<file path="src/rtl/mem_initiator.sv">
// Initiator side of the tiny8 single-port memory interface: takes one request
// at a time, drives the memory strobes until mem_resp or timeout, then pulses a response.
module mem_initiator #(
  parameter int WORD_WIDTH     = 8,
  parameter int TIMEOUT_CYCLES = 16
) (
  input  logic                  clk,
  input  logic                  rst_n,
  input  logic                  req_valid,
  input  logic                  req_write,
  input  logic [WORD_WIDTH-1:0] req_addr,
  input  logic [WORD_WIDTH-1:0] req_wdata,
  output logic                  req_ready,
  output logic                  rsp_valid,
  output logic                  rsp_error,
  output logic [WORD_WIDTH-1:0] rsp_rdata,
  output logic                  mem_read,
  output logic                  mem_write,
  output logic [WORD_WIDTH-1:0] mem_addr,
  output logic [WORD_WIDTH-1:0] mem_wdata,
  input  logic                  mem_resp,
  input  logic [WORD_WIDTH-1:0] mem_rdata
);

  typedef enum logic [1:0] {
    IDLE   = 2'd0,
    ACCESS = 2'd1,
    RESP   = 2'd2
  } state_e;

  localparam int TW_RAW = $clog2(TIMEOUT_CYCLES + 1);
  localparam int TW     = (TW_RAW < 1) ? 1 : TW_RAW;
  localparam bit TIMEOUT_EN = (TIMEOUT_CYCLES != 0);
  localparam logic [TW-1:0] TIMER_LAST = TW'(TIMEOUT_CYCLES - 1);
  localparam logic [TW-1:0] TIMER_MAX  = {TW{1'b1}};

  state_e                state_q, state_d;
  logic [TW-1:0]         timer_q, timer_d;
  logic                  mem_read_q, mem_read_d;
  logic                  mem_write_q, mem_write_d;
  logic [WORD_WIDTH-1:0] mem_addr_q, mem_addr_d;
  logic [WORD_WIDTH-1:0] mem_wdata_q, mem_wdata_d;
  logic                  rsp_valid_q, rsp_valid_d;
  logic                  rsp_error_q, rsp_error_d;
  logic [WORD_WIDTH-1:0] rsp_rdata_q, rsp_rdata_d;

  // Next-state and registered-output decode
  always_comb begin
    state_d     = state_q;
    timer_d     = timer_q;
    mem_read_d  = mem_read_q;
    mem_write_d = mem_write_q;
    mem_addr_d  = mem_addr_q;
    mem_wdata_d = mem_wdata_q;
    rsp_valid_d = 1'b0;
    rsp_error_d = 1'b0;
    rsp_rdata_d = rsp_rdata_q;
    case (state_q)
      IDLE: begin
        if (req_valid) begin
          mem_addr_d  = req_addr;
          mem_wdata_d = req_wdata;
          mem_write_d = req_write;
          mem_read_d  = ~req_write;
          timer_d     = '0;
          state_d     = ACCESS;
        end else begin
          state_d = IDLE;
        end
      end
      ACCESS: begin
        // A response landing on the last allowed cycle still wins over the timeout
        if (mem_resp) begin
          mem_read_d  = 1'b0;
          mem_write_d = 1'b0;
          rsp_valid_d = 1'b1;
          if (mem_read_q) begin
            rsp_rdata_d = mem_rdata;
          end else begin
            rsp_rdata_d = rsp_rdata_q;
          end
          state_d = RESP;
        end else if (TIMEOUT_EN && (timer_q == TIMER_LAST)) begin
          mem_read_d  = 1'b0;
          mem_write_d = 1'b0;
          rsp_valid_d = 1'b1;
          rsp_error_d = 1'b1;
          if (mem_read_q) begin
            rsp_rdata_d = '0;
          end else begin
            rsp_rdata_d = rsp_rdata_q;
          end
          state_d = RESP;
        end else if (timer_q != TIMER_MAX) begin
          timer_d = timer_q + TW'(1);
        end else begin
          timer_d = timer_q;
        end
      end
      RESP: begin
        state_d = IDLE;
      end
      default: begin
        state_d     = IDLE;
        mem_read_d  = 1'b0;
        mem_write_d = 1'b0;
      end
    endcase
  end

  // State and output registers with synchronous active-low reset
  always_ff @(posedge clk) begin
    if (!rst_n) begin
      state_q     <= IDLE;
      timer_q     <= '0;
      mem_read_q  <= 1'b0;
      mem_write_q <= 1'b0;
      mem_addr_q  <= '0;
      mem_wdata_q <= '0;
      rsp_valid_q <= 1'b0;
      rsp_error_q <= 1'b0;
      rsp_rdata_q <= '0;
    end else begin
      state_q     <= state_d;
      timer_q     <= timer_d;
      mem_read_q  <= mem_read_d;
      mem_write_q <= mem_write_d;
      mem_addr_q  <= mem_addr_d;
      mem_wdata_q <= mem_wdata_d;
      rsp_valid_q <= rsp_valid_d;
      rsp_error_q <= rsp_error_d;
      rsp_rdata_q <= rsp_rdata_d;
    end
  end

  assign req_ready = (state_q == IDLE);
  assign rsp_valid = rsp_valid_q;
  assign rsp_error = rsp_error_q;
  assign rsp_rdata = rsp_rdata_q;
  assign mem_read  = mem_read_q;
  assign mem_write = mem_write_q;
  assign mem_addr  = mem_addr_q;
  assign mem_wdata = mem_wdata_q;

endmodule
</file>
<file path="config.mk">
export PLATFORM = ihp-sg13g2
export DESIGN_NAME = mem_initiator
export DESIGN_NICKNAME = d
export VERILOG_FILES = /design/src/rtl/mem_initiator.sv
export SDC_FILE = /design/constraint.sdc
export NUM_CORES = 1
export LEC_CHECK = 0
export BUFFER_PORTS_ARGS = -buffer_cell sg13g2_buf_4
export CAP_MARGIN = 30
export CORE_MARGIN = 20
export CORE_UTILIZATION = 40
export CTS_BUF_LIST = sg13g2_buf_8
export DETAILED_ROUTE_END_ITERATION = 8
export PLACE_DENSITY_LB_ADDON = 0.08
export SLEW_MARGIN = 15
export SYNTH_ARGS = -nofsm -noshare
export SYNTH_HDL_FRONTEND = slang
export SYNTH_SLANG_ARGS = --single-unit
export TNS_END_PERCENT = 10
</file>
<file path="constraint.sdc">
create_clock -name clk -period 1.7 [get_ports clk]
set_input_delay 0.17 -clock clk [delete_from_list [all_inputs] [get_ports clk]]
set_output_delay 0.17 -clock clk [all_outputs]
set_load 0.005 [all_outputs]
</file>
==> results of run 1 <==
-- final cells by class --
type,count,share of cell area
sequential,35,0.412
timing repair buffer,69,0.220
tie,35,0.0610
multi-input combinational,113,0.245
clock inverter,5,0.00654
inverter,4,0.00523
clock buffer,9,0.0510
-- Yosys cell counts --
| master | n | share of area |
|---|---|---|
| a21oi_1 | 29 | 0.092 |
| and2_1 | 3 | 0.0096 |
| and3_1 | 2 | 0.0089 |
| and4_1 | 3 | 0.015 |
| buf_1 | 5 | 0.013 |
| buf_2 | 4 | 0.013 |
| buf_4 | 1 | 0.0051 |
| dfrbpq_1 | 35 | 0.60 |
| inv_1 | 4 | 0.0076 |
| mux2_1 | 2 | 0.013 |
| nand2_1 | 28 | 0.071 |
| nand2b_1 | 2 | 0.0064 |
| nand3_1 | 21 | 0.067 |
| nand3b_1 | 1 | 0.0045 |
| nor2_1 | 4 | 0.010 |
| nor2_2 | 2 | 0.0076 |
| nor2b_1 | 1 | 0.0032 |
| nor3_1 | 5 | 0.016 |
| nor4_1 | 1 | 0.0038 |
| o21ai_1 | 9 | 0.029 |
| tiehi | 1 | 0.0025 |
-- path summary, 6_finish.rpt --
path	start	end	slack, ns	cells after the start
hold / removal	mem_rdata[7]	rsp_rdata[7]	0.17	3
setup reg to reg	state_q[0]	mem_write	0.58	5
hold reg to reg	mem_addr[6]	mem_addr[6]	0.30	2
setup / recovery	state_q[0]	mem_write	0.58	5
-- stage by stage --
| stage | power [W] | cells | hold slack, ns | cell area [um2] | utilization |
|---|---|---|---|---|---|
| after floorplan | 0.00124 | 197 | 0.276 | 3100 | - |
| after global placement | 0.00133 | 256 | 0.291 | 3920 | 0.588 |
| after detailed placement | 0.00133 | 256 | 0.293 | 3920 | 0.588 |
| after CTS | 0.00196 | 270 | 0.165 | 4160 | 0.624 |
| after global routing | 0.00201 | 270 | 0.164 | 4160 | 0.624 |
| final | 0.00194 | 270 | 0.173 | 4160 | 0.624 |
-- power by group --
part           total [W]  internal [W]  switching [W]
Sequential       0.00117       0.00116      0.0000131
Combinational   0.000151     0.0000820      0.0000694
Clock           0.000621      0.000397       0.000225
Total            0.00194       0.00163       0.000307
-- state kept, by name, summed over array words and instances (netlist names) --
signal	cells
timer_q	5
rsp_valid	1
rsp_error	1
mem_addr	8
mem_read	1
mem_write	1
state_q	2
rsp_rdata	8
mem_wdata	8
-- kinds of logic after synthesis --
group | after synthesis | share of synthesized area
and+or+nand+nor | 73 | 0.224
buffers and inverters | 14 | 0.0382
DFF | 35 | 0.602
AOI/OAI and AO/OA | 38 | 0.121
muxes | 2 | 0.0127
other | 1 | 0.00255
-- critical path: stages, from the launching register on --
cell and delay, ns:
dfrbpq_1 0.23, nor2_2 0.16, nand2_1 0.17, buf_1 0.18, nand3_1 0.10, mux2_1 0.17
-- per-layer routing --
metal   vias to the layer above  share of wire
Metal1                      765              -
Metal2                      589           0.53
Metal3                        6           0.46
Metal4                        0         0.0048
Metal5                        -              0
==> out/metrics.csv, run 1 <==
metric;value;unit
die-width;124;um
drtIter0Drc;61;
cts_tree;done;
relSlewSlack;0.926;
clk_pin_slew;0.03;ns
dr_wl_metal3;2720;um
n_antenna_cell;0;
final_layout_size_suffix_gt1_frac;0.252;
grt.total_usage;0.0547;
fin_ws;0.575;ns
hpwlAfterDp;4570;um
required;1.75;ns
post_cts.resized_instances;0;
drc;0;
gp_congestion;0.527;
finalCritPeriodShare;0.662;
cts_hold_buf;0;
setup_viol;0;
p_per_area;466;nW/um2
start_util;0.427;
end_kind;flip-flop;
grt.metal3_usage;0.0914;
ant_nets;0;
taps;0;
critPathLaunchType;flip-flop;
cts-root-buf;buf_8;
slew_viol_final;0;
register_area;1710;um2
final_common_cell;buf_4;
grt-busiest-layer;Metal2;
drt-pass1-iter-count;4;
vias;1360;
multi_input_area;1020;um2
max_freq;0.889;GHz
fin_nets;296;
worst-setup-path-type;flip-flop to flip-flop;
ios;58;
wl_metal4;28;um
htreeDepth;3;
power.leakage;180;nW
metal2_usage;0.132;
yosysWarnings;1;
clock-skew-final;0.00189;ns
synth-seq-cells;35;
cts_sinks;35;
place.port_buffers;57;
wl_per_cell;21.7;um
ir_worst_vdd;3.80;mV
hold_violations;0;
setup_tns;0;ns
final_cell_mix;buf_4, dfrbpq_1, tiehi;
wl_metal2;3100;um
cts_made_buffers;9;
cp_max_fo;8;
tightest_slew;0.185;ns
std_cell_rows;21;
status;complete, no violations;
drv_fanout;0;
grt_pass1_wl;9160;um
rsz0062_at_grt;false;
synth_area_per_cell;17.5;um2
fill_cells;372;
routed_via_density;5.04;
grt_pass1_vias;1475;
core;6670;um2
grt_use_metal4;0;
grt_overflow;0;
die-area;15500;um2
drt_wl_total;5850;um
syn_area;2850;um2
synth_cell_types;21;
maxCapViolations;0;
cts_buffer_depth;2;
cp_data_arrival_time;1.17;ns
antenna_found_initial;0;
syn_inst;163;
period_needed;1.12;ns
synth-seq-area-share;0.602;
clk_latency;0.17;ns
synthToLayoutAreaGrowth;46.1;%
grt_max_degree;9;
pre_cts_slack;0.571;ns
post-cts-setup-buffer-count;0;
dieHeight;124;um
hp-class;primary input to flip-flop;
Note: power is estimated with default switching activity, not from simulation.
==> inputs of run 2 (changes only) <==
clock period = 1 ns   (was 1.7 ns; I/O delays follow)
==> run 2 against run 1 <==
Die area is the same. Largest power group unchanged. Highest routed layer unchanged. Flip-flop and latch count is the same. Hold slack got worse by 0.068 ns. Sequential power grew 70%. Utilization increased by 1.2 points. Sequential share of layout area fell by 0.79 points. Non-clock buffer count up 6. Clock power increased by 69%.
==> out/metrics.csv, run 2 (synthesized netlist as in run 1, its figures left out) <==
metric;value;unit;change
gp_congestion;0.532;;+0.82%
start_util;0.427;;unchanged
cp_data_arrival_time;0.84;ns;-0.33 ns
taps;0;;unchanged
cts_buffer_depth;2;;unchanged
maxCapViolations;0;;unchanged
worst-setup-path-type;flip-flop to output port;;
cts-root-buf;buf_8;;
power.leakage;177;nW;-1.4%
max_freq;1.06;GHz;
rr_endpoint;mem_write;;
critPathLaunchType;flip-flop;;
synthToLayoutAreaGrowth;49.0;%;
path_buf_inv;3;;+2
placed_cell_area;3990;um2;+1.6%
cp_slowest_stage_delay;0.23;ns;about the same
grt.total_usage;0.0532;;-0.00157
ios;58;;unchanged
dieHeight;124;um;unchanged
core;6670;um2;unchanged
wl_per_cell;20.6;um;-5.1%
drc;0;;unchanged
fill_cells;367;;-1.3%
required;0.90;ns;-0.85 ns
wl_metal4;58;um;+110%
drtIter0Drc;44;;-28%
r2r-start;state_q[0];;
grt_pass1_vias;1513;;+2.6%
final_common_cell;buf_4;;
drt-pass1-iter-count;4;;unchanged
placed_cells;262;;+2.3%
die-width;124;um;unchanged
tightest_slew;0.184;ns;-0.000809 ns
grt_overflow;0;;unchanged
final_layout_size_suffix_gt1_frac;0.268;;+0.0163
cp_max_fo;8;;unchanged
vias;1361;;+0.074%
period_needed;0.939;ns;
path_cells;nor2_2, buf_2, buf_4, buf_4;;
ant_nets;0;;unchanged
final_cell_mix;buf_4, dfrbpq_1, tiehi;;
cts_made_buffers;9;;unchanged
end_kind;output port;;
setup_tns;0;ns;unchanged
ir_worst_vdd;8.55;mV;+120%
std_cell_rows;21;;unchanged
hpwlAfterDp;4610;um;+1.0%
setup_viol;0;;unchanged
cts_sinks;35;;unchanged
hold_depth;3;;unchanged
critical_path.top_delay_family;buffers and inverters;;
cts_tree;done;;
htreeDepth;3;;unchanged
finalCritPeriodShare;0.939;;
drv_fanout;0;;unchanged
crit_top_cell;buf_4;;
wl_metal2;3060;um;-1.4%
die-area;15500;um2;unchanged
place.port_buffers;57;;unchanged
antenna_found_initial;0;;unchanged
clock-skew-final;0.00189;ns;+0.00000435 ns
fin_area;4240;um2;+2.0%
hold_violations;0;;unchanged
routed_via_density;4.93;;-2.1%
final.hold.worst_slack;0.104;ns;-0.0684 ns
min_to;rsp_rdata[0];;
slew_viol_final;0;;unchanged
grt_max_degree;9;;unchanged
crit_path_start;state_q[0];;
rrSetupSlack;0.08;ns;-0.50 ns
clk_latency;0.16;ns;about the same
p_per_area;780;nW/um2;+67%
dr_wl_metal3;2560;um;-5.9%
cpMaxStageDelayCell;dfrbpq_1;;
n_antenna_cell;0;;unchanged
status;complete, no violations;;
post-cts-setup-buffer-count;0;;unchanged
cts_hold_buf;0;;unchanged
grt_pass1_wl;9090;um;-0.71%
ff2ff_path_depth;5;;unchanged
clk_pin_slew;0.03;ns;about the same
rsz0062_at_grt;true;;
relSlewSlack;0.927;;about the same
fin_cells;276;;+2.2%
hp-start;mem_rdata[0];;
drt_wl_total;5680;um;-2.9%
fin_nets;302;;+2.0%
hp-class;primary input to flip-flop;;
[run 2: final cells by class]
class	instances	area, um2	share of cell area
Clock buffer	9	212	0.0500
Clock inverter	5	27.2	0.00641
Inverter	4	21.8	0.00513
Multi-Input combinational cell	113	1020	0.241
Sequential cell	35	1710	0.404
Tie cell	35	254	0.0599
Timing Repair Buffer	75	992	0.234
[run 2: power by group]
group	switching (W)	total [W]	internal [W]
Combinational	0.000119	0.000270	0.000151
Clock	0.000378	0.00105	0.000674
Sequential	0.0000218	0.00199	0.00196
Total	0.000519	0.00331	0.00279
[run 2: timing repair]
action / in CTS / in global routing
endpoints found under the setup margin: 1 / 16
endpoints found under the hold margin: 0 / 0
pin swaps: 0 / 0
resized for setup: 1 / 4
[run 2: worst max path at each step]
stage	to	slack [ns]	depth (start not counted)
after floorplan	mem_read	0.12	5
after CTS	mem_addr[2]	0.03	5
after detailed placement	mem_addr[2]	0.05	5
after global routing	rsp_rdata[4]	-0.0009	4
final	req_ready	0.06	4
after global placement	mem_addr[3]	0.04	5
[run 2: worst register-to-register path: cells and delay by family (launching register included)]
family,cells,stage delay [ns]
DFF,1,0.23
muxes,1,0.08
and+or+nand+nor,2,0.24
buffers and inverters,2,0.26
[run 2: per-layer routing]
| layer | vias up | global-route usage | share of wire |
|---|---|---|---|
| Metal4 | 0 | 0 | 0.010 |
| Metal5 | - | 0 | 0 |
| Metal2 | 570 | 0.132 | 0.54 |
| Metal1 | 780 | - | - |
| Metal3 | 11 | 0.0859 | 0.45 |
[run 2: per-stage QoR]
| step | setup slack, ns | power, W | util |
|---|---|---|---|
| finish | 0.0609 | 0.00331 | 0.636 |
| global route | -0.000855 | 0.00342 | 0.636 |
| CTS | 0.0329 | 0.00334 | 0.634 |
| detailed placement | 0.0460 | 0.00227 | 0.598 |
| global placement | 0.0447 | 0.00227 | 0.598 |
| floorplan | 0.117 | 0.00211 | - |
==> inputs of run 3 (changes only) <==
CELL_PAD_IN_SITES_DETAIL_PLACEMENT = 0   (was default)
CELL_PAD_IN_SITES_GLOBAL_PLACEMENT = 1   (was default)
CORE_ASPECT_RATIO = 2   (was default)
CORE_UTILIZATION = 36   (was 40)
==> run 3 against run 2 <==
Wire length is 8.2% higher. Power increased by 0.43%. Worst setup slack gained 0.017 ns. Utilization shrank 7.4 points. Via count grew 1.3%. Highest routed layer unchanged. Count of clock-buffer cells in the layout is the same. Clock skew hardly changed. Largest power group unchanged. Sequential power hardly changed. Cell count up 1.1%. Critical path type is now flip-flop to flip-flop.
==> out/metrics.csv, run 3 (synthesized netlist as in run 1, its figures left out) <==
metric;value;unit;change
wl_metal4;33;um;-43%
grt_overflow;0;;unchanged
place.port_buffers;57;;unchanged
vias;1379;;+1.3%
drc;0;;unchanged
drt-pass1-iter-count;4;;unchanged
ios;58;;unchanged
wl_per_cell;22.0;um;+7.0%
placed_cell_area;4000;um2;+0.23%
slew_viol_final;0;;unchanged
multi_input_area;1020;um2;-0.36%
fin_nets;305;;+0.99%
drtIter0Drc;41;;-6.8%
maxCapViolations;0;;unchanged
ir_worst_vdd;5.79;mV;-32%
clk_pin_slew;0.03;ns;about the same
post-cts-setup-buffer-count;0;;unchanged
hpwlAfterDp;5020;um;+8.8%
gp_congestion;0.525;;-1.2%
hold_violations;0;;unchanged
final_cell_mix;buf_4, dfrbpq_1, tiehi;;
final.hold.worst_slack;0.0969;ns;-0.00747 ns
clk_latency;0.17;ns;about the same
core;7550;um2;+13%
period_needed;0.922;ns;-0.0174 ns
relSlewSlack;0.920;;-0.00637
drt_wl_total;6140;um;+8.2%
cts_buffer_depth;2;;unchanged
required;1.05;ns;+0.15 ns
start_util;0.377;;-0.0498
fin_total_pwr;0.00332;W;+0.43%
taps;0;;unchanged
register_area;1710;um2;unchanged
rsz0062_at_grt;false;;
cts-root-buf;buf_8;;
final_common_cell;buf_4;;
cts_sinks;35;;unchanged
routed_via_density;4.94;;+0.23%
htreeDepth;3;;unchanged
cts_tree;done;;
hp-class;primary input to flip-flop;;
post_cts.resized_instances;1;;unchanged
final_layout_size_suffix_gt1_frac;0.265;;-0.00288
clock-skew-final;0.00141;ns;-0.000478 ns
wl_metal2;3760;um;+23%
dr_wl_metal3;2340;um;-8.4%
n_antenna_cell;0;;unchanged
std_cell_rows;32;;+52%
cp_data_arrival_time;0.97;ns;+0.13 ns
dieHeight;166;um;+33%
synthToLayoutAreaGrowth;49.0;%;unchanged
antenna_found_initial;0;;unchanged
grt.total_usage;0.0536;;+0.000440
max_freq;1.08;GHz;+1.9%
drv_fanout;0;;unchanged
status;complete, no violations;;
fill_cells;435;;+19%
die-width;103;um;-17%
worst-setup-path-type;flip-flop to flip-flop;;
p_per_area;783;nW/um2;+0.43%
grt_max_degree;9;;unchanged
setup_viol;0;;unchanged
final_util;0.562;;-0.0742
cp_max_fo;7;;-1
ant_nets;0;;unchanged
die-area;17100;um2;+10%
finalCritPeriodShare;0.922;;-0.0174
cts_made_buffers;9;;unchanged
fin_area;4240;um2;unchanged
tightest_slew;0.200;ns;+0.0160 ns
critPathLaunchType;flip-flop;;
power.leakage;230;nW;+30%
cts_hold_buf;0;;unchanged
grt_pass1_vias;1437;;-5.0%
grt_pass1_wl;9530;um;+4.8%
setup_tns;0;ns;unchanged
end_kind;flip-flop;;
==> run 3: power breakdown <==
part / internal [W] / switching (W)
logic: 0.000150 / 0.000122
clock network: 0.000674 / 0.000391
registers: 0.00196 / 0.0000208
total: 0.00279 / 0.000534
==> run 3: stage by stage <==
stage / instances / setup WS (ns)
after global routing: 279 / 0.0122
after global placement: 265 / 0.0770
after floorplan: 197 / 0.117
after CTS: 279 / 0.0447
final: 279 / 0.0783
after detailed placement: 265 / 0.0399
==> run 3: layer usage <==
layer / GRT usage / vias to the layer above / share of wire
Metal3: 0.0711 / 16 / 0.38
Metal4: 0 / 0 / 0.0054
Metal1: - / 785 / -
Metal5: 0 / - / 0
Metal2: 0.154 / 578 / 0.61
==> run 3: layout make-up <==
| class | count | share of cell area |
|---|---|---|
| Timing Repair Buffer | 78 | 0.235 |
| Sequential cell | 35 | 0.404 |
| Tie cell | 35 | 0.0599 |
| Clock buffer | 9 | 0.0500 |
| Clock inverter | 5 | 0.00641 |
| Multi-Input combinational cell | 113 | 0.240 |
| Inverter | 4 | 0.00513 |
==> run 3: critical path: stages, from the launching register on <==
cell      delay, ns
dfrbpq_1       0.24
nor2b_1        0.16
and4_1         0.23
and3_1         0.14
nor3_1         0.03
==> run 3: path summary, 6_finish.rpt <==
| path | startpoint | endpoint | slack (ns) | cells past startpoint |
|---|---|---|---|---|
| min | mem_rdata[3] | rsp_rdata[3] | 0.1 | 3 |
| max reg2reg | state_q[0] | timer_q[2] | 0.08 | 4 |
| min reg2reg | mem_addr[0] | mem_addr[0] | 0.30 | 2 |
| max | state_q[0] | timer_q[2] | 0.08 | 4 |
